## config.mk

```make
export PLATFORM = asap7
export DESIGN_NAME = ext_bus_ctrl
export DESIGN_NICKNAME = d
export VERILOG_FILES = /design/src/rtl/ext_bus_ctrl.sv
export SDC_FILE = /design/constraint.sdc
export NUM_CORES = 1
export LEC_CHECK = 0
export ABC_AREA = 0
export BUFFER_PORTS_ARGS = -buffer_cell BUFx3_ASAP7_75t_R
export CORE_UTILIZATION = 47
export CORNER = BC
export CTS_BUF_LIST = BUFx4_ASAP7_75t_R
export CTS_CLUSTER_DIAMETER = 5
export DETAILED_ROUTE_END_ITERATION = 16
export PLACE_DENSITY_LB_ADDON = 0.05
export SYNTH_ARGS = -nofsm -noshare
export SYNTH_HDL_FRONTEND = slang
export SYNTH_SLANG_ARGS = --single-unit
```

## constraint.sdc

```tcl
# times in ps, capacitances in fF
create_clock -name wb_clk_i -period 250 [get_ports wb_clk_i]
set_input_delay 12.5 -clock wb_clk_i [delete_from_list [all_inputs] [get_ports wb_clk_i]]
set_output_delay 12.5 -clock wb_clk_i [all_outputs]
set_load 0.5 [all_outputs]
```

## src/rtl/ext_bus_ctrl.sv

```systemverilog
// Multiplexed address/data pad-bus master. It latches the address in two phases and runs
// BEATS data beats with wait states, byte-lane write strobes and optional WEb clock gating.
//
// state | meaning
// IDLE  | ready, waiting for a core request
// ALO   | drive low address half, pulse le_lo
// AHI   | drive high address half, pulse le_hi (beat 0 or low-half carry)
// DATA  | data phase, cfg_wait+1 cycles
// REC   | strobe recovery / read turnaround
// DONE  | one-cycle completion pulse
module ext_bus_ctrl #(
  parameter int BUS_W  = 16,
  parameter int BEATS  = 2,
  parameter int WAIT_W = 4
) (
  input  logic                         wb_clk_i,
  input  logic                         wb_rst_i,
  input  logic                         req_valid,
  output logic                         req_ready,
  input  logic                         req_we,
  input  logic [2*BUS_W-1:0]           req_addr,
  input  logic [BEATS*BUS_W-1:0]       req_wdata,
  input  logic [BEATS*(BUS_W/8)-1:0]   req_be,
  output logic                         rsp_valid,
  output logic [BEATS*BUS_W-1:0]       rsp_rdata,
  input  logic [WAIT_W-1:0]            cfg_wait,
  input  logic [1:0]                   cfg_we_mode,
  output logic [BUS_W-1:0]             bus_out,
  input  logic [BUS_W-1:0]             bus_in,
  output logic                         bus_dir,
  output logic                         le_lo,
  output logic                         le_hi,
  output logic                         OEb,
  output logic [BUS_W/8-1:0]           WEb
);
  localparam int NB     = BUS_W / 8;
  localparam int AW     = 2 * BUS_W;
  localparam int DW     = BEATS * BUS_W;
  localparam int BW     = BEATS * NB;
  localparam int BEAT_W = (BEATS > 1) ? $clog2(BEATS) : 1;
  localparam logic [BEAT_W-1:0] LAST_BEAT = BEAT_W'(BEATS - 1);

  typedef enum logic [2:0] {S_IDLE, S_ALO, S_AHI, S_DATA, S_REC, S_DONE} state_t;

  state_t            state_q, state_d;
  logic              we_q, we_d;
  logic [1:0]        mode_q, mode_d;
  logic [WAIT_W-1:0] wait_q, wait_d, cnt_q, cnt_d;
  logic [DW-1:0]     wdata_q, wdata_d, rdata_q, rdata_d;
  logic [BW-1:0]     be_q, be_d;
  logic [AW-1:0]     baddr_q, baddr_d, baddr_inc;
  logic [BEAT_W-1:0] beat_q, beat_d;
  logic              carry_q, carry_d;
  logic [BUS_W-1:0]  wdata_beat;
  logic [NB-1:0]     be_beat, web_lvl, web_gated;

  always_ff @(posedge wb_clk_i) begin
    if (wb_rst_i) begin
      state_q <= S_IDLE;
      we_q    <= 1'b0;
      mode_q  <= '0;
      wait_q  <= '0;
      cnt_q   <= '0;
      wdata_q <= '0;
      rdata_q <= '0;
      be_q    <= '0;
      baddr_q <= '0;
      beat_q  <= '0;
      carry_q <= 1'b0;
    end else begin
      state_q <= state_d;
      we_q    <= we_d;
      mode_q  <= mode_d;
      wait_q  <= wait_d;
      cnt_q   <= cnt_d;
      wdata_q <= wdata_d;
      rdata_q <= rdata_d;
      be_q    <= be_d;
      baddr_q <= baddr_d;
      beat_q  <= beat_d;
      carry_q <= carry_d;
    end
  end

  always_comb begin
    state_d = state_q;
    we_d    = we_q;
    mode_d  = mode_q;
    wait_d  = wait_q;
    cnt_d   = cnt_q;
    wdata_d = wdata_q;
    rdata_d = rdata_q;
    be_d    = be_q;
    baddr_d = baddr_q;
    beat_d  = beat_q;
    carry_d = carry_q;

    req_ready = 1'b0;
    rsp_valid = 1'b0;
    bus_out   = '0;
    bus_dir   = 1'b0;
    le_lo     = 1'b0;
    le_hi     = 1'b0;
    OEb       = 1'b1;
    WEb       = '1;

    wdata_beat = wdata_q[int'(beat_q)*BUS_W +: BUS_W];
    be_beat    = be_q[int'(beat_q)*NB +: NB];
    baddr_inc  = baddr_q + AW'(NB);
    web_lvl    = ~be_beat;
    // Only the strobe timing is gated by the clock phase; lanes with be=0 stay high.
    case (mode_q)
      2'b01:   web_gated = web_lvl | {NB{wb_clk_i}};
      2'b10:   web_gated = web_lvl | {NB{~wb_clk_i}};
      default: web_gated = web_lvl;
    endcase

    case (state_q)
      S_IDLE: begin
        req_ready = 1'b1;
        if (req_valid) begin
          we_d    = req_we;
          baddr_d = req_addr;
          wdata_d = req_wdata;
          be_d    = req_be;
          wait_d  = cfg_wait;
          mode_d  = cfg_we_mode;
          beat_d  = '0;
          state_d = S_ALO;
        end
      end
      S_ALO: begin
        bus_dir = 1'b1;
        bus_out = baddr_q[BUS_W-1:0];
        le_lo   = 1'b1;
        cnt_d   = wait_q;
        state_d = (beat_q == '0 || carry_q) ? S_AHI : S_DATA;
      end
      S_AHI: begin
        bus_dir = 1'b1;
        bus_out = baddr_q[AW-1:BUS_W];
        le_hi   = 1'b1;
        cnt_d   = wait_q;
        state_d = S_DATA;
      end
      S_DATA: begin
        if (we_q) begin
          bus_dir = 1'b1;
          bus_out = wdata_beat;
          WEb     = web_gated;
        end else begin
          OEb = 1'b0;
        end
        if (cnt_q == '0) begin
          if (!we_q) rdata_d[int'(beat_q)*BUS_W +: BUS_W] = bus_in;
          state_d = S_REC;
        end else begin
          cnt_d = cnt_q - 1'b1;
        end
      end
      S_REC: begin
        if (we_q) begin
          bus_dir = 1'b1;
          bus_out = wdata_beat;
        end
        if (beat_q == LAST_BEAT) begin
          state_d = S_DONE;
        end else begin
          beat_d  = beat_q + 1'b1;
          baddr_d = baddr_inc;
          carry_d = baddr_inc[BUS_W-1:0] < baddr_q[BUS_W-1:0];
          state_d = S_ALO;
        end
      end
      S_DONE: begin
        rsp_valid = 1'b1;
        state_d   = S_IDLE;
      end
      default: state_d = S_IDLE;
    endcase
  end

  assign rsp_rdata = rdata_q;

endmodule

```

## asap7_excerpts/config.mk

```make
# Excerpt of asap7/config.mk
# The design's config.mk overrides what is set with ?=.
export DONT_USE_CELLS          = *x1p*_ASAP7* *xp*_ASAP7*
export DONT_USE_CELLS          += SDF* ICG*
export IO_PLACER_H             ?= M4
export IO_PLACER_V             ?= M5
export MIN_ROUTING_LAYER       ?= M2
export MIN_CLK_ROUTING_LAYER   ?= M4
export MAX_ROUTING_LAYER       ?= M7
```

## asap7_excerpts/tech.lef

```lef
# Excerpt of asap7/lef/asap7_tech_1x_201209.lef
LAYER M1
  TYPE ROUTING ;
  DIRECTION VERTICAL ;
  PITCH 0.036 ;
  WIDTH 0.018 ;
END M1
LAYER M2
  TYPE ROUTING ;
  DIRECTION HORIZONTAL ;
  WIDTH 0.018 ;
  PITCH 0.045 0.036 ;
END M2
LAYER M3
  TYPE ROUTING ;
  DIRECTION VERTICAL ;
  PITCH 0.036 ;
  WIDTH 0.018 ;
END M3
LAYER M4
  TYPE ROUTING ;
  DIRECTION HORIZONTAL ;
  PITCH 0.048 ;
  WIDTH 0.024 ;
END M4
LAYER M5
  TYPE ROUTING ;
  DIRECTION VERTICAL ;
  PITCH 0.048 ;
  WIDTH 0.024 ;
END M5
LAYER M6
  TYPE ROUTING ;
  DIRECTION HORIZONTAL ;
  PITCH 0.064 ;
  WIDTH 0.032 ;
END M6
LAYER M7
  TYPE ROUTING ;
  DIRECTION VERTICAL ;
  PITCH 0.064 ;
  WIDTH 0.032 ;
  TYPE ROUTING ;
  DIRECTION VERTICAL ;
END M7
# Excerpt of asap7/lef/asap7sc7p5t_28_R_1x_220121a.lef
SITE asap7sc7p5t
  CLASS CORE ;
  SIZE 0.054 BY 0.270 ;
END asap7sc7p5t
```

## asap7_excerpts/setRC.tcl

```tcl
# Excerpt of asap7/setRC.tcl
# Resistance in kohm and capacitance in fF, per um of wire. Final timing uses extracted values instead.
set_layer_rc -layer M2 -resistance 4.62311E-02 -capacitance 1.84542E-01
set_layer_rc -layer M3 -resistance 3.63251E-02 -capacitance 1.53955E-01
set_layer_rc -layer M4 -resistance 2.03083E-02 -capacitance 1.89434E-01
set_layer_rc -layer M5 -resistance 1.93005E-02 -capacitance 1.71593E-01
set_layer_rc -layer M6 -resistance 1.18619E-02 -capacitance 1.76146E-01
set_layer_rc -layer M7 -resistance 1.25311E-02 -capacitance 1.47030E-01
set_wire_rc -signal -resistance 3.23151E-02 -capacitance 1.73323E-01
set_wire_rc -clock -resistance 5.13971E-02 -capacitance 1.44549E-01
```

## asap7_excerpts/cells.lib

```liberty
/* Parts of the Liberty data used for synthesis and timing (excerpt, values as in the source). It
   holds, for a selection of cell families, the type with the most total area after synthesis of run
   1. Units and nominal conditions, the same in each file, are given once. Other cells, attributes
   and tables are omitted. */
/* asap7/lib/NLDM/asap7sc7p5t_AO_RVT_FF_nldm_211120.lib.gz */
library (asap7sc7p5t_AO_RVT_FF_nldm_211120) {
  delay_model : table_lookup;
  capacitive_load_unit (1,ff);
  leakage_power_unit : "1pW";
  time_unit : "1ps";
  voltage_unit : "1V";
  nom_temperature : 0;
  nom_voltage : 0.77;
  operating_conditions (PVT_0P77V_0C) {
    process : 1;
    temperature : 0;
    voltage : 0.77;
  }
  cell (AO21x1_ASAP7_75t_R) {
    area : 0.08748;
    leakage_power () {
      value : 82.0151;
    }
    pin (Y) {
      direction : output;
      function : "(A1 * A2) + (B)";
    }
    pin (A1) {
      direction : input;
      capacitance : 0.620008;
    }
    pin (A2) {
      direction : input;
      capacitance : 0.634173;
    }
    pin (B) {
      direction : input;
      capacitance : 0.634463;
    }
  }
}
/* asap7/lib/NLDM/asap7sc7p5t_OA_RVT_FF_nldm_211120.lib.gz */
library (asap7sc7p5t_OA_RVT_FF_nldm_211120) {
  cell (OA211x2_ASAP7_75t_R) {
    area : 0.11664;
    leakage_power () {
      value : 109.87;
    }
    pin (Y) {
      direction : output;
      function : "(A1 * B * C) + (A2 * B * C)";
    }
    pin (A1) {
      direction : input;
      capacitance : 0.541166;
    }
    pin (A2) {
      direction : input;
      capacitance : 0.570419;
    }
    pin (B) {
      direction : input;
      capacitance : 0.437017;
    }
    pin (C) {
      direction : input;
      capacitance : 0.447261;
    }
  }
}
/* asap7/lib/NLDM/asap7sc7p5t_SEQ_RVT_FF_nldm_220123.lib */
library (asap7sc7p5t_SEQ_RVT_FF_nldm_220123) {
  cell (DFFHQNx1_ASAP7_75t_R) {
    area : 0.2916;
    leakage_power () {
      value : 150.698;
    }
    pin (QN) {
      direction : output;
      function : "IQN";
    }
    pin (CLK) {
      direction : input;
      capacitance : 0.52201;
    }
    pin (D) {
      direction : input;
      capacitance : 0.62135;
    }
    ff (IQN,IQNN) {
      clocked_on : "CLK";
      next_state : "!D";
    }
  }
}
```

# [Use of the excerpt's cells after synthesis of run 1]
[synth_cell_usage] lib_cell="DFFHQNx1" n=116 total_area_um2=33.826
[synth_cell_usage] lib_cell="OA211x2" n=87 total_area_um2=10.148
[synth_cell_usage] lib_cell="AO21x1" n=88 total_area_um2=7.698
[synth_cell_usage] lib_cell="other types (33)" n=436 total_area_um2=39.862
[synth_cell_usage] lib_cell="all cells" n=727 total_area_um2=91.533

==> results of run 1 <==
logic make-up (layout without fill, tap and decap cells):
kind of cell	count (synthesis)	in the layout
compound gates	268	269
buf+inv	150	513
flops	116	116
simple gates	193	193
path summary, 6_finish.rpt:
path | cells past startpoint | slack (ps) | to
max | 8 | 7 | WEb[1]
min | 6 | 3 | baddr_q[9]
max reg2reg | 5 | 18 | baddr_q[31]
min reg2reg | 2 | 46 | cnt_q[3]
worst max-delay path, stage by stage:
cell and delay, ps:
BUFx12f 11, BUFx6f 12, INVx1 5, AND3x1 19, OR4x1 17, BUFx4f 14
OR2x2 13, BUFx3 11
report_power, final:
| group | internal (mW) | leakage, nW | switching (mW) |
|---|---|---|---|
| clock network | 0.267 | 3.76 | 0.336 |
| logic | 0.304 | 61.1 | 0.234 |
| registers | 0.791 | 18.9 | 0.0526 |
repair_timing:
action	in CTS	in global routing
pin swaps	1	3
hold buffers	197	0
setup buffers	4	0
gates cloned	0	1
endpoints found under the setup margin	20	11
endpoints found under the hold margin	107	0
gates resized for setup	8	2
sequential cells by signal, indices dropped and copies added, names as in the netlist, 2 cells and up:
signal / flops
mode_q: 2
wdata_q: 32
baddr_q: 32
rsp_rdata: 32
be_q: 4
state_q: 3
wait_q: 4
cnt_q: 4
routing by layer:
| metal | GRT usage, % | vias to the layer above | part of all wire [%] |
|---|---|---|---|
| M3 | 23.3 | 664 | 46 |
| M1 | - | 3311 | - |
| M7 | 0 | - | 0 |
| M5 | 5.00 | 0 | 4.8 |
| M6 | 0 | 0 | 0 |
| M4 | 4.83 | 133 | 12 |
| M2 | 27.7 | 4586 | 38 |
final cells by class:
type / instances / area share [%]
sequential: 116 / 27.1
clock buffer: 25 / 2.16
multi-input combinational: 462 / 39.2
inverter: 87 / 3.08
clock inverter: 16 / 1.24
timing repair buffer: 385 / 24.9
tap: 102 / 2.38
layout by cell type (no fill, tap or decap), types with 4 or more instances in the layout:
cell type / n
NOR2x1: 8
OR2x2: 12
AND4x1: 11
BUFx3: 189
BUFx4: 15
AND3x1: 12
OA222x2: 16
AO21x1: 87
NAND2x1: 60
DFFHQNx1: 116
INVx2: 8
AO32x1: 11
OA31x2: 6
NOR3x1: 4
AND5x1: 4
OAI21x1: 12
OR3x2: 7
AOI21x1: 17
BUFx6f: 6
INVx1: 85
OA21x2: 21
OR3x1: 21
BUFx2: 197
OA211x2: 87
OR4x1: 16
AND2x2: 31
through the flow:
step	instance area (um2)	total power, mW	instances	util, %	hold slack, ps
floorplan	91.5	1.21	727	-	20.1
global placement	106	1.32	957	55.7	33.0
detailed placement	106	1.33	957	55.7	33.3
CTS	125	1.98	1193	65.4	0.696
global route	125	2.04	1193	65.4	0.123
finish	125	1.99	1193	65.4	2.54
==> metrics.txt, run 1 <==
# TYPE chip_impl_metric gauge
chip_impl_info{name="status",value="completed"} 1
chip_impl_metric{name="floorplan.initialDensity",unit="%"} 47.9
chip_impl_metric{name="finalWeightedCongestion",unit=""} 0.628
chip_impl_info{name="unrepaired_setup_endpoints_after_global_routing",value="no"} 1
chip_impl_metric{name="wl_m2",unit="um"} 951
chip_impl_info{name="timing.critical_path.from",value="wb_clk_i"} 1
chip_impl_metric{name="die_x",unit="um"} 16.0
chip_impl_metric{name="setup_violations",unit=""} 0
chip_impl_metric{name="power.ir.vdd_worst",unit="V"} 0.00572
chip_impl_metric{name="post_drt_via_cell_ratio",unit=""} 7.29
chip_impl_metric{name="synthXorXnorAreaFrac",unit="%"} 0
chip_impl_metric{name="async_flop_share",unit="%"} 0
chip_impl_info{name="cells_taking_the_most_area_after_synthesis",value="DFFHQNx1 37%, OA211x2 11%, AO21x1 8.4%, NAND2x1 5.8%, INVx1 4.1%"} 1
chip_impl_metric{name="detail_route.first_pass.iterations",unit=""} 4
chip_impl_metric{name="cap_violations",unit=""} 0
chip_impl_metric{name="skew",unit="ps"} 25.0
chip_impl_metric{name="detail_route.drc_violations",unit=""} 0
chip_impl_metric{name="synthesis.instances",unit=""} 727
chip_impl_metric{name="post_route_cells_drive_above_1_share",unit="%"} 56.5
chip_impl_metric{name="overflow",unit=""} 0
chip_impl_metric{name="detailed_route_via_count",unit=""} 8694
chip_impl_metric{name="number_of_buffers_added_on_ports",unit=""} 149
chip_impl_info{name="worstSetupEndpointType",value="output port"} 1
chip_impl_metric{name="placeableCoreArea",unit="um2"} 191
chip_impl_metric{name="placement.setup.worst_slack",unit="ps"} 28.0
chip_impl_metric{name="n_antenna_cell",unit=""} 0
chip_impl_metric{name="global_route.usage.total",unit="%"} 12.4
chip_impl_metric{name="maxSlewHeadroom",unit="%"} 64.5
chip_impl_metric{name="area_delta_synth_final",unit="%"} 36.5
chip_impl_metric{name="totalNegativeSetupSlack",unit="ps"} 0
chip_impl_metric{name="n_fill_cell",unit=""} 1010
chip_impl_metric{name="syn_area",unit="um2"} 91.5
chip_impl_metric{name="ys_types",unit=""} 36
chip_impl_metric{name="drt_iter0_markers",unit=""} 189
chip_impl_metric{name="wl_per_cell",unit="um"} 2.13
chip_impl_metric{name="dpl.hpwl",unit="um"} 1710
chip_impl_metric{name="power.static_leakage",unit="nW"} 83.8
chip_impl_metric{name="critical_path_arrival",unit="ps"} 231
chip_impl_metric{name="yosys_warns",unit=""} 1
chip_impl_metric{name="syn_area_per_cell",unit="um2"} 0.126
chip_impl_metric{name="clk-insertion-delay-late",unit="ps"} 59
chip_impl_metric{name="timing_hold_violations_final",unit=""} 0
chip_impl_metric{name="syn_nets",unit=""} 821
chip_impl_metric{name="synthDominantCellAreaShare",unit="%"} 37.0
chip_impl_metric{name="m4WireLength",unit="um"} 292
chip_impl_metric{name="grt_max_degree",unit=""} 48
chip_impl_info{name="synthMostInstantiatedCell",value="DFFHQNx1"} 1
chip_impl_metric{name="io_pins",unit=""} 150
chip_impl_metric{name="ys_seq_elements",unit=""} 116
chip_impl_metric{name="max_slew.worst_pin.slew",unit="ps"} 113
chip_impl_metric{name="synth-adder-area-share",unit="%"} 0
chip_impl_metric{name="die_area",unit="um2"} 255
chip_impl_metric{name="first_global_vias",unit=""} 8208
chip_impl_info{name="worstSetupPathType",value="clock port to output port"} 1
chip_impl_metric{name="final_net_count",unit=""} 1172
chip_impl_metric{name="post_synth_and_or_nand_nor_area_fraction",unit="%"} 19.8
chip_impl_metric{name="postRouteAntennaNets",unit=""} 0
chip_impl_metric{name="timing_max_transition_violations_final",unit=""} 0
chip_impl_info{name="cts_tree",value="done"} 1
chip_impl_metric{name="grt_first_pass_wirelength",unit="um"} 3920
chip_impl_metric{name="clkTransAtPathRegs",unit="ps"} 19
chip_impl_metric{name="m3RoutedLength",unit="um"} 1170
chip_impl_metric{name="wl",unit="um"} 2540
chip_impl_metric{name="seq_area_frac_synth",unit="%"} 37.0
chip_impl_info{name="hold_path_startpoint",value="req_addr[9]"} 1
chip_impl_info{name="post_synth_top_flop",value="DFFHQNx1"} 1
chip_impl_metric{name="critical_path_peak_fanout",unit=""} 7
chip_impl_info{name="worstSetupStartpointType",value="clock port"} 1
chip_impl_metric{name="multiInputGateArea",unit="um2"} 48.9
chip_impl_info{name="dominant_combinational_cell_family_by_area_after_synthesis",value="compound AO/OA/AOI/OAI gates"} 1
chip_impl_info{name="synthTopCellsByCount",value="116 x DFFHQNx1, 88 x AO21x1, 87 x OA211x2"} 1
chip_impl_metric{name="setup_slack",unit="ps"} 6.96
chip_impl_info{name="yosys.area.top_type",value="DFFHQNx1"} 1
chip_impl_info{name="min_path_type",value="input port to flip-flop"} 1
chip_impl_metric{name="cellPowerDensity",unit="nW/um2"} 15900
chip_impl_metric{name="synth_compound_gate_area_share",unit="%"} 33.5
chip_impl_info{name="crit-reg2reg-launch",value="baddr_q[22]"} 1
chip_impl_metric{name="worstPathRequired",unit="ps"} 238
chip_impl_metric{name="regArea",unit="um2"} 33.8
chip_impl_metric{name="die_height",unit="um"} 16.0
chip_impl_metric{name="placement_rows",unit=""} 51
Note: power is estimated with default switching activity, not from simulation.
==> run 2: changes to the inputs <==
- clock period: 250 -> 275 ps (I/O delays scaled with it)
==> run 2 against run 1 <==
  * Combinational power shrank 16%
  * Routed wire length decreased by 5.9%
  * Clock power fell by 19%
  * First-iteration DRC count rose by 18%
  * Core utilization down 2.4 points
==> metrics.txt, run 2 (synthesis results as in run 1) <==
# TYPE chip_impl_metric gauge
chip_impl_metric{name="die_x",unit="um"} 16.0
chip_impl_metric{name="clk-insertion-delay-late",unit="ps"} 54
chip_impl_metric{name="post_drt_via_cell_ratio",unit=""} 7.22
chip_impl_info{name="hold_path_startpoint",value="req_addr[8]"} 1
chip_impl_metric{name="detail_route.drc_violations",unit=""} 0
chip_impl_metric{name="global_route.usage.total",unit="%"} 11.7
chip_impl_metric{name="die_height",unit="um"} 16.0
chip_impl_metric{name="n_fill_cell",unit=""} 972
chip_impl_metric{name="reg2reg_slack",unit="ps"} 40
chip_impl_metric{name="detailed_route_via_count",unit=""} 8239
chip_impl_info{name="crit-reg2reg-launch",value="state_q[1]"} 1
chip_impl_metric{name="cellPowerDensity",unit="nW/um2"} 14200
chip_impl_info{name="cts_tree",value="done"} 1
chip_impl_info{name="r2r-end",value="baddr_q[13]"} 1
chip_impl_metric{name="grt_max_degree",unit=""} 85
chip_impl_metric{name="timing_hold_violations_final",unit=""} 0
chip_impl_metric{name="critical_path_peak_fanout",unit=""} 16
chip_impl_metric{name="timing_max_transition_violations_final",unit=""} 0
chip_impl_metric{name="worst_hold_slack",unit="ps"} 2.32
chip_impl_metric{name="placeableCoreArea",unit="um2"} 191
chip_impl_metric{name="dpl.hpwl",unit="um"} 1650
chip_impl_info{name="unrepaired_setup_endpoints_after_global_routing",value="no"} 1
chip_impl_info{name="worstSetupEndpointType",value="output port"} 1
chip_impl_metric{name="first_global_vias",unit=""} 7786
chip_impl_metric{name="whs_path_depth",unit=""} 5
chip_impl_metric{name="post_route_cells_drive_above_1_share",unit="%"} 54.3
chip_impl_info{name="min_path_type",value="input port to flip-flop"} 1
chip_impl_metric{name="cap_violations",unit=""} 0
chip_impl_metric{name="n_antenna_cell",unit=""} 0
chip_impl_metric{name="maxSlewHeadroom",unit="%"} 63.8
chip_impl_metric{name="clkTransAtPathRegs",unit="ps"} 18
chip_impl_info{name="worstSetupStartpointType",value="clock port"} 1
chip_impl_metric{name="area_delta_synth_final",unit="%"} 31.6
chip_impl_metric{name="drt_iter0_markers",unit=""} 223
chip_impl_metric{name="number_of_buffers_added_on_ports",unit=""} 149
chip_impl_metric{name="worstPathRequired",unit="ps"} 261
chip_impl_metric{name="placement_rows",unit=""} 51
chip_impl_metric{name="wl_per_cell",unit="um"} 2.09
chip_impl_metric{name="setup_violations",unit=""} 0
chip_impl_info{name="mostFrequentLayoutCell",value="BUFx3"} 1
chip_impl_metric{name="power.ir.vdd_worst",unit="V"} 0.00414
chip_impl_metric{name="finalWeightedCongestion",unit=""} 0.613
chip_impl_metric{name="worstRegToRegCells",unit=""} 6
chip_impl_metric{name="fin_total_pwr",unit="mW"} 1.71
chip_impl_metric{name="skew",unit="ps"} 8.31
chip_impl_metric{name="floorplan.initialDensity",unit="%"} 47.9
chip_impl_metric{name="postRouteAntennaNets",unit=""} 0
chip_impl_metric{name="die_area",unit="um2"} 255
chip_impl_metric{name="critical_path_arrival",unit="ps"} 254
chip_impl_info{name="status",value="completed"} 1
chip_impl_metric{name="io_pins",unit=""} 150
chip_impl_info{name="hold-path-endpoint",value="baddr_q[8]"} 1
chip_impl_metric{name="final_net_count",unit=""} 1120
chip_impl_metric{name="overflow",unit=""} 0
chip_impl_metric{name="wl",unit="um"} 2390
chip_impl_metric{name="detail_route.first_pass.iterations",unit=""} 4
chip_impl_metric{name="totalNegativeSetupSlack",unit="ps"} 0
chip_impl_metric{name="grt_first_pass_wirelength",unit="um"} 3740
chip_impl_metric{name="power.static_leakage",unit="nW"} 79.9
chip_impl_info{name="layout_common_cells",value="172 x BUFx3, 162 x BUFx2, 116 x DFFHQNx1"} 1
chip_impl_info{name="worstSetupPathType",value="clock port to output port"} 1
chip_impl_metric{name="max_slew.worst_pin.slew",unit="ps"} 116
-- run 2: changes by cell type in the layout (fill, tap and decap cells not counted), sizes merged --
cell and delta:
BUF -50, AO21 -1, CKINVDC -1
-- run 2: worst max-delay path, cell delays in order --
cell and delay, ps:
BUFx4f 18, BUFx6f 16, INVx1 5, AND3x1 17, OR4x1 17, BUFx4f 14
OR2x2 13, BUFx3 11
-- run 2: area by class of cell --
cell class | count | area [um2] | area share [%]
clock buffers | 24 | 2.49 | 2.07
clock inverters | 15 | 1.12 | 0.932
inverters | 87 | 3.85 | 3.20
multi-input cells | 461 | 48.8 | 40.6
flip-flops and latches | 116 | 33.8 | 28.1
well taps | 102 | 2.97 | 2.47
repair buffers | 336 | 27.3 | 22.7
-- run 2: how the worst max path moves through the flow --
stage	startpoint	to	slack, ps	cells after the start
5_1_grt	wb_clk_i	WEb[0]	0.2	8
3_3_place_gp	state_q[1]	baddr_q[28]	45	6
6_report	wb_clk_i	WEb[0]	7	8
4_1_cts	wb_clk_i	WEb[0]	4	8
2_1_floorplan	baddr_q[1]	baddr_q[23]	66	6
3_5_place_dp	state_q[1]	baddr_q[28]	42	6
-- run 2: where the power goes --
part           internal [mW]  leakage [nW]  total (mW)  switching [mW]
sequential             0.720          18.9       0.773          0.0537
clock                  0.205          3.46       0.486           0.281
combinational          0.254          57.6       0.451           0.196
total                   1.18          79.9        1.71           0.531
-- run 2: per-stage QoR --
| stage | instance area, um2 | instances | util [%] | worst slack [ps] |
|---|---|---|---|---|
| 3_5_place_dp | 105 | 943 | 55.1 | 41.8 |
| 6_report | 120 | 1141 | 63.0 | 6.90 |
| 5_1_grt | 120 | 1141 | 63.0 | 0.181 |
| 3_3_place_gp | 105 | 943 | 55.1 | 44.8 |
| 4_1_cts | 120 | 1138 | 62.9 | 4.33 |
| 2_1_floorplan | 91.5 | 727 | - | 66.3 |
-- run 2: what timing repair did --
| action | CTS | global route |
|---|---|---|
| endpoints found under the hold margin | 107 | 3 |
| gates resized for setup | 6 | 0 |
| endpoints found under the setup margin | 22 | 2 |
| pin swaps | 1 | 1 |
| setup buffers | 1 | 0 |
| hold buffers | 159 | 3 |
-- run 2: metal layers --
metal / global-route usage (%) / up-vias / wire (um)
M5: 5.00 / 0 / 110
M7: 0 / - / 0
M4: 4.65 / 121 / 265
M2: 26.4 / 4340 / 911
M3: 21.7 / 573 / 1100
M6: 0 / 0 / 0
M1: - / 3205 / -
==> run 3: changes to the inputs <==
==> constraint.sdc (replaced) <==
# times in ps, capacitances in fF
create_clock -name wb_clk_i -period 275 [get_ports wb_clk_i]
set_input_delay 0 -clock wb_clk_i [delete_from_list [all_inputs] [get_ports wb_clk_i]]
set_output_delay 0 -clock wb_clk_i [all_outputs]
set_load 0.5 [all_outputs]
==> run 3 against run 2 <==
  * Core utilization is 7.2 points higher
  * Sequential share of layout area is 2.9 points lower
  * Non-clock buffer count is 184 higher
  * Sequential cell count stayed put
  * Critical endpoint unchanged
==> metrics.txt, run 3 (synthesis results as in run 1) <==
# TYPE chip_impl_metric gauge
chip_impl_info{name="status",value="completed"} 1
chip_impl_info{name="unrepaired_setup_endpoints_after_global_routing",value="no"} 1
chip_impl_metric{name="clkTransAtPathRegs",unit="ps"} 16
chip_impl_metric{name="cap_violations",unit=""} 0
chip_impl_metric{name="grt_max_degree",unit=""} 40
chip_impl_metric{name="overflow",unit=""} 0
chip_impl_metric{name="cellPowerDensity",unit="nW/um2"} 13500
chip_impl_info{name="path_cells",value="BUFx4, BUFx6f, INVx1, AND3x1, OR4x1, BUFx4f, OR2x2, BUFx3"} 1
chip_impl_metric{name="cp_num_buf_inv",unit=""} 5
chip_impl_metric{name="worstPathRequired",unit="ps"} 275
chip_impl_metric{name="skew",unit="ps"} 12.2
chip_impl_metric{name="m3RoutedLength",unit="um"} 1320
chip_impl_metric{name="maxSlewHeadroom",unit="%"} 67.9
chip_impl_info{name="cell_family_with_most_cp_delay",value="buffers and inverters"} 1
chip_impl_metric{name="timing_hold_violations_final",unit=""} 0
chip_impl_metric{name="placement.setup.worst_slack",unit="ps"} 24.0
chip_impl_metric{name="die_x",unit="um"} 16.0
chip_impl_metric{name="detailed_route_via_count",unit=""} 9120
chip_impl_metric{name="setup_violations",unit=""} 0
chip_impl_metric{name="io_pins",unit=""} 150
chip_impl_metric{name="finalWeightedCongestion",unit=""} 0.605
chip_impl_metric{name="number_of_buffers_added_on_ports",unit=""} 149
chip_impl_metric{name="timing_max_transition_violations_final",unit=""} 0
chip_impl_info{name="worstSetupEndpointType",value="output port"} 1
chip_impl_metric{name="critical_path_peak_fanout",unit=""} 16
chip_impl_info{name="worstSetupPathType",value="clock port to output port"} 1
chip_impl_metric{name="detail_route.first_pass.iterations",unit=""} 4
chip_impl_metric{name="first_global_vias",unit=""} 8118
chip_impl_metric{name="area_delta_synth_final",unit="%"} 46.6
chip_impl_metric{name="post_route_cells_drive_above_1_share",unit="%"} 61.2
chip_impl_info{name="min_path_type",value="input port to flip-flop"} 1
chip_impl_metric{name="dpl.hpwl",unit="um"} 1660
chip_impl_info{name="cts_tree",value="done"} 1
chip_impl_metric{name="wl_m2",unit="um"} 934
chip_impl_metric{name="clk-insertion-delay-late",unit="ps"} 57
chip_impl_info{name="cpMaxStageDelayCell",value="BUFx4"} 1
chip_impl_metric{name="placement_rows",unit=""} 51
chip_impl_metric{name="final_net_count",unit=""} 1304
chip_impl_metric{name="die_area",unit="um2"} 255
chip_impl_metric{name="postRouteAntennaNets",unit=""} 0
chip_impl_metric{name="grt_first_pass_wirelength",unit="um"} 3860
chip_impl_info{name="worstSetupStartpointType",value="clock port"} 1
chip_impl_metric{name="die_height",unit="um"} 16.0
chip_impl_metric{name="detail_route.drc_violations",unit=""} 0
chip_impl_metric{name="placeableCoreArea",unit="um2"} 191
chip_impl_metric{name="drt_iter0_markers",unit=""} 266
chip_impl_metric{name="power.ir.vdd_worst",unit="V"} 0.00499
chip_impl_metric{name="wl",unit="um"} 2630
chip_impl_metric{name="setup_slack",unit="ps"} 6.58
chip_impl_metric{name="wl_per_cell",unit="um"} 1.98
chip_impl_metric{name="worst_path_largest_cell_delay",unit="ps"} 25
chip_impl_metric{name="n_fill_cell",unit=""} 958
chip_impl_metric{name="critical_path_arrival",unit="ps"} 268
chip_impl_metric{name="post_drt_via_cell_ratio",unit=""} 6.88
chip_impl_metric{name="power.static_leakage",unit="nW"} 88.9
chip_impl_metric{name="global_route.usage.total",unit="%"} 12.1
chip_impl_metric{name="m4WireLength",unit="um"} 273
chip_impl_info{name="mostFrequentLayoutCell",value="BUFx2"} 1
chip_impl_info{name="layout_common_cells",value="343 x BUFx2, 175 x BUFx3, 116 x DFFHQNx1"} 1
chip_impl_metric{name="n_antenna_cell",unit=""} 0
chip_impl_metric{name="totalNegativeSetupSlack",unit="ps"} 0
chip_impl_metric{name="floorplan.initialDensity",unit="%"} 47.9
chip_impl_metric{name="max_slew.worst_pin.slew",unit="ps"} 103
run 3: cell count changes in the layout (fill, tap and decap cells not counted):
cell / delta
BUFx2: +181
BUFx3: +3
INVx2: -2
BUFx4: +1
BUFx4f: -1
BUFx6f: -1
CKINVDCx5p33: +1
INVx1: -1
INVx3: +1
INVx5: +1
INVx6: +1
run 3: power by group:
group	switching, mW	total (mW)	internal (mW)
registers	0.0544	0.773	0.719
clock network	0.303	0.509	0.205
logic	0.218	0.527	0.309
run 3: timing repair:
item	4_1_cts	5_1_grt
hold buffers	197	146
setup endpoints to repair	20	0
setup buffers	0	0
resized for setup	6	0
endpoints found under the hold margin	113	91
run 3: layer usage:
layer	global-route usage [%]	vias to the layer above	part of all wire [%]
M3	23.5	610	50
M6	0	0	0
M7	0	-	0
M1	-	3573	-
M5	4.47	2	3.9
M4	4.40	130	10
M2	26.6	4805	36
run 3: worst min-delay path, delay by kind of cell:
kind / cells / cell delay, ps
compound gates: 2 / 24
buf+inv: 3 / 34
simple gates: 1 / 10
run 3: worst paths after layout:
| check | start | endpoint | slack, ps | cells after the start |
|---|---|---|---|---|
| max | wb_clk_i | WEb[0] | 7 | 8 |
| min | req_addr[21] | baddr_q[21] | 1 | 6 |
| max reg2reg | baddr_q[1] | baddr_q[24] | 27 | 6 |
| min reg2reg | cnt_q[3] | cnt_q[3] | 46 | 2 |
run 3: through the flow:
step           cell area (um2)  std cells  power, mW  utilization [%]  hold WS (ps)
6_report                   134       1325       1.81             70.2          1.47
5_1_grt                    134       1325       1.86             70.2        0.0676
4_1_cts                    124       1179       1.76             64.6         -35.5
3_5_place_dp               105        946       1.20             55.2          20.6
3_3_place_gp               105        946       1.19             55.2          20.0
2_1_floorplan             91.5        727       1.10                -          7.62
run 3: area by class of cell:
cell class                 instances  area (um2)  share of cell area [%]
clock buffer                      23        2.39                    1.78
clock inverter                    16        1.56                    1.16
inverter                          87        3.86                    2.88
multi-input combinational        461        48.8                    36.4
sequential                       116        33.8                    25.2
tap                              102        2.97                    2.22
timing repair buffer             520        40.7                    30.3
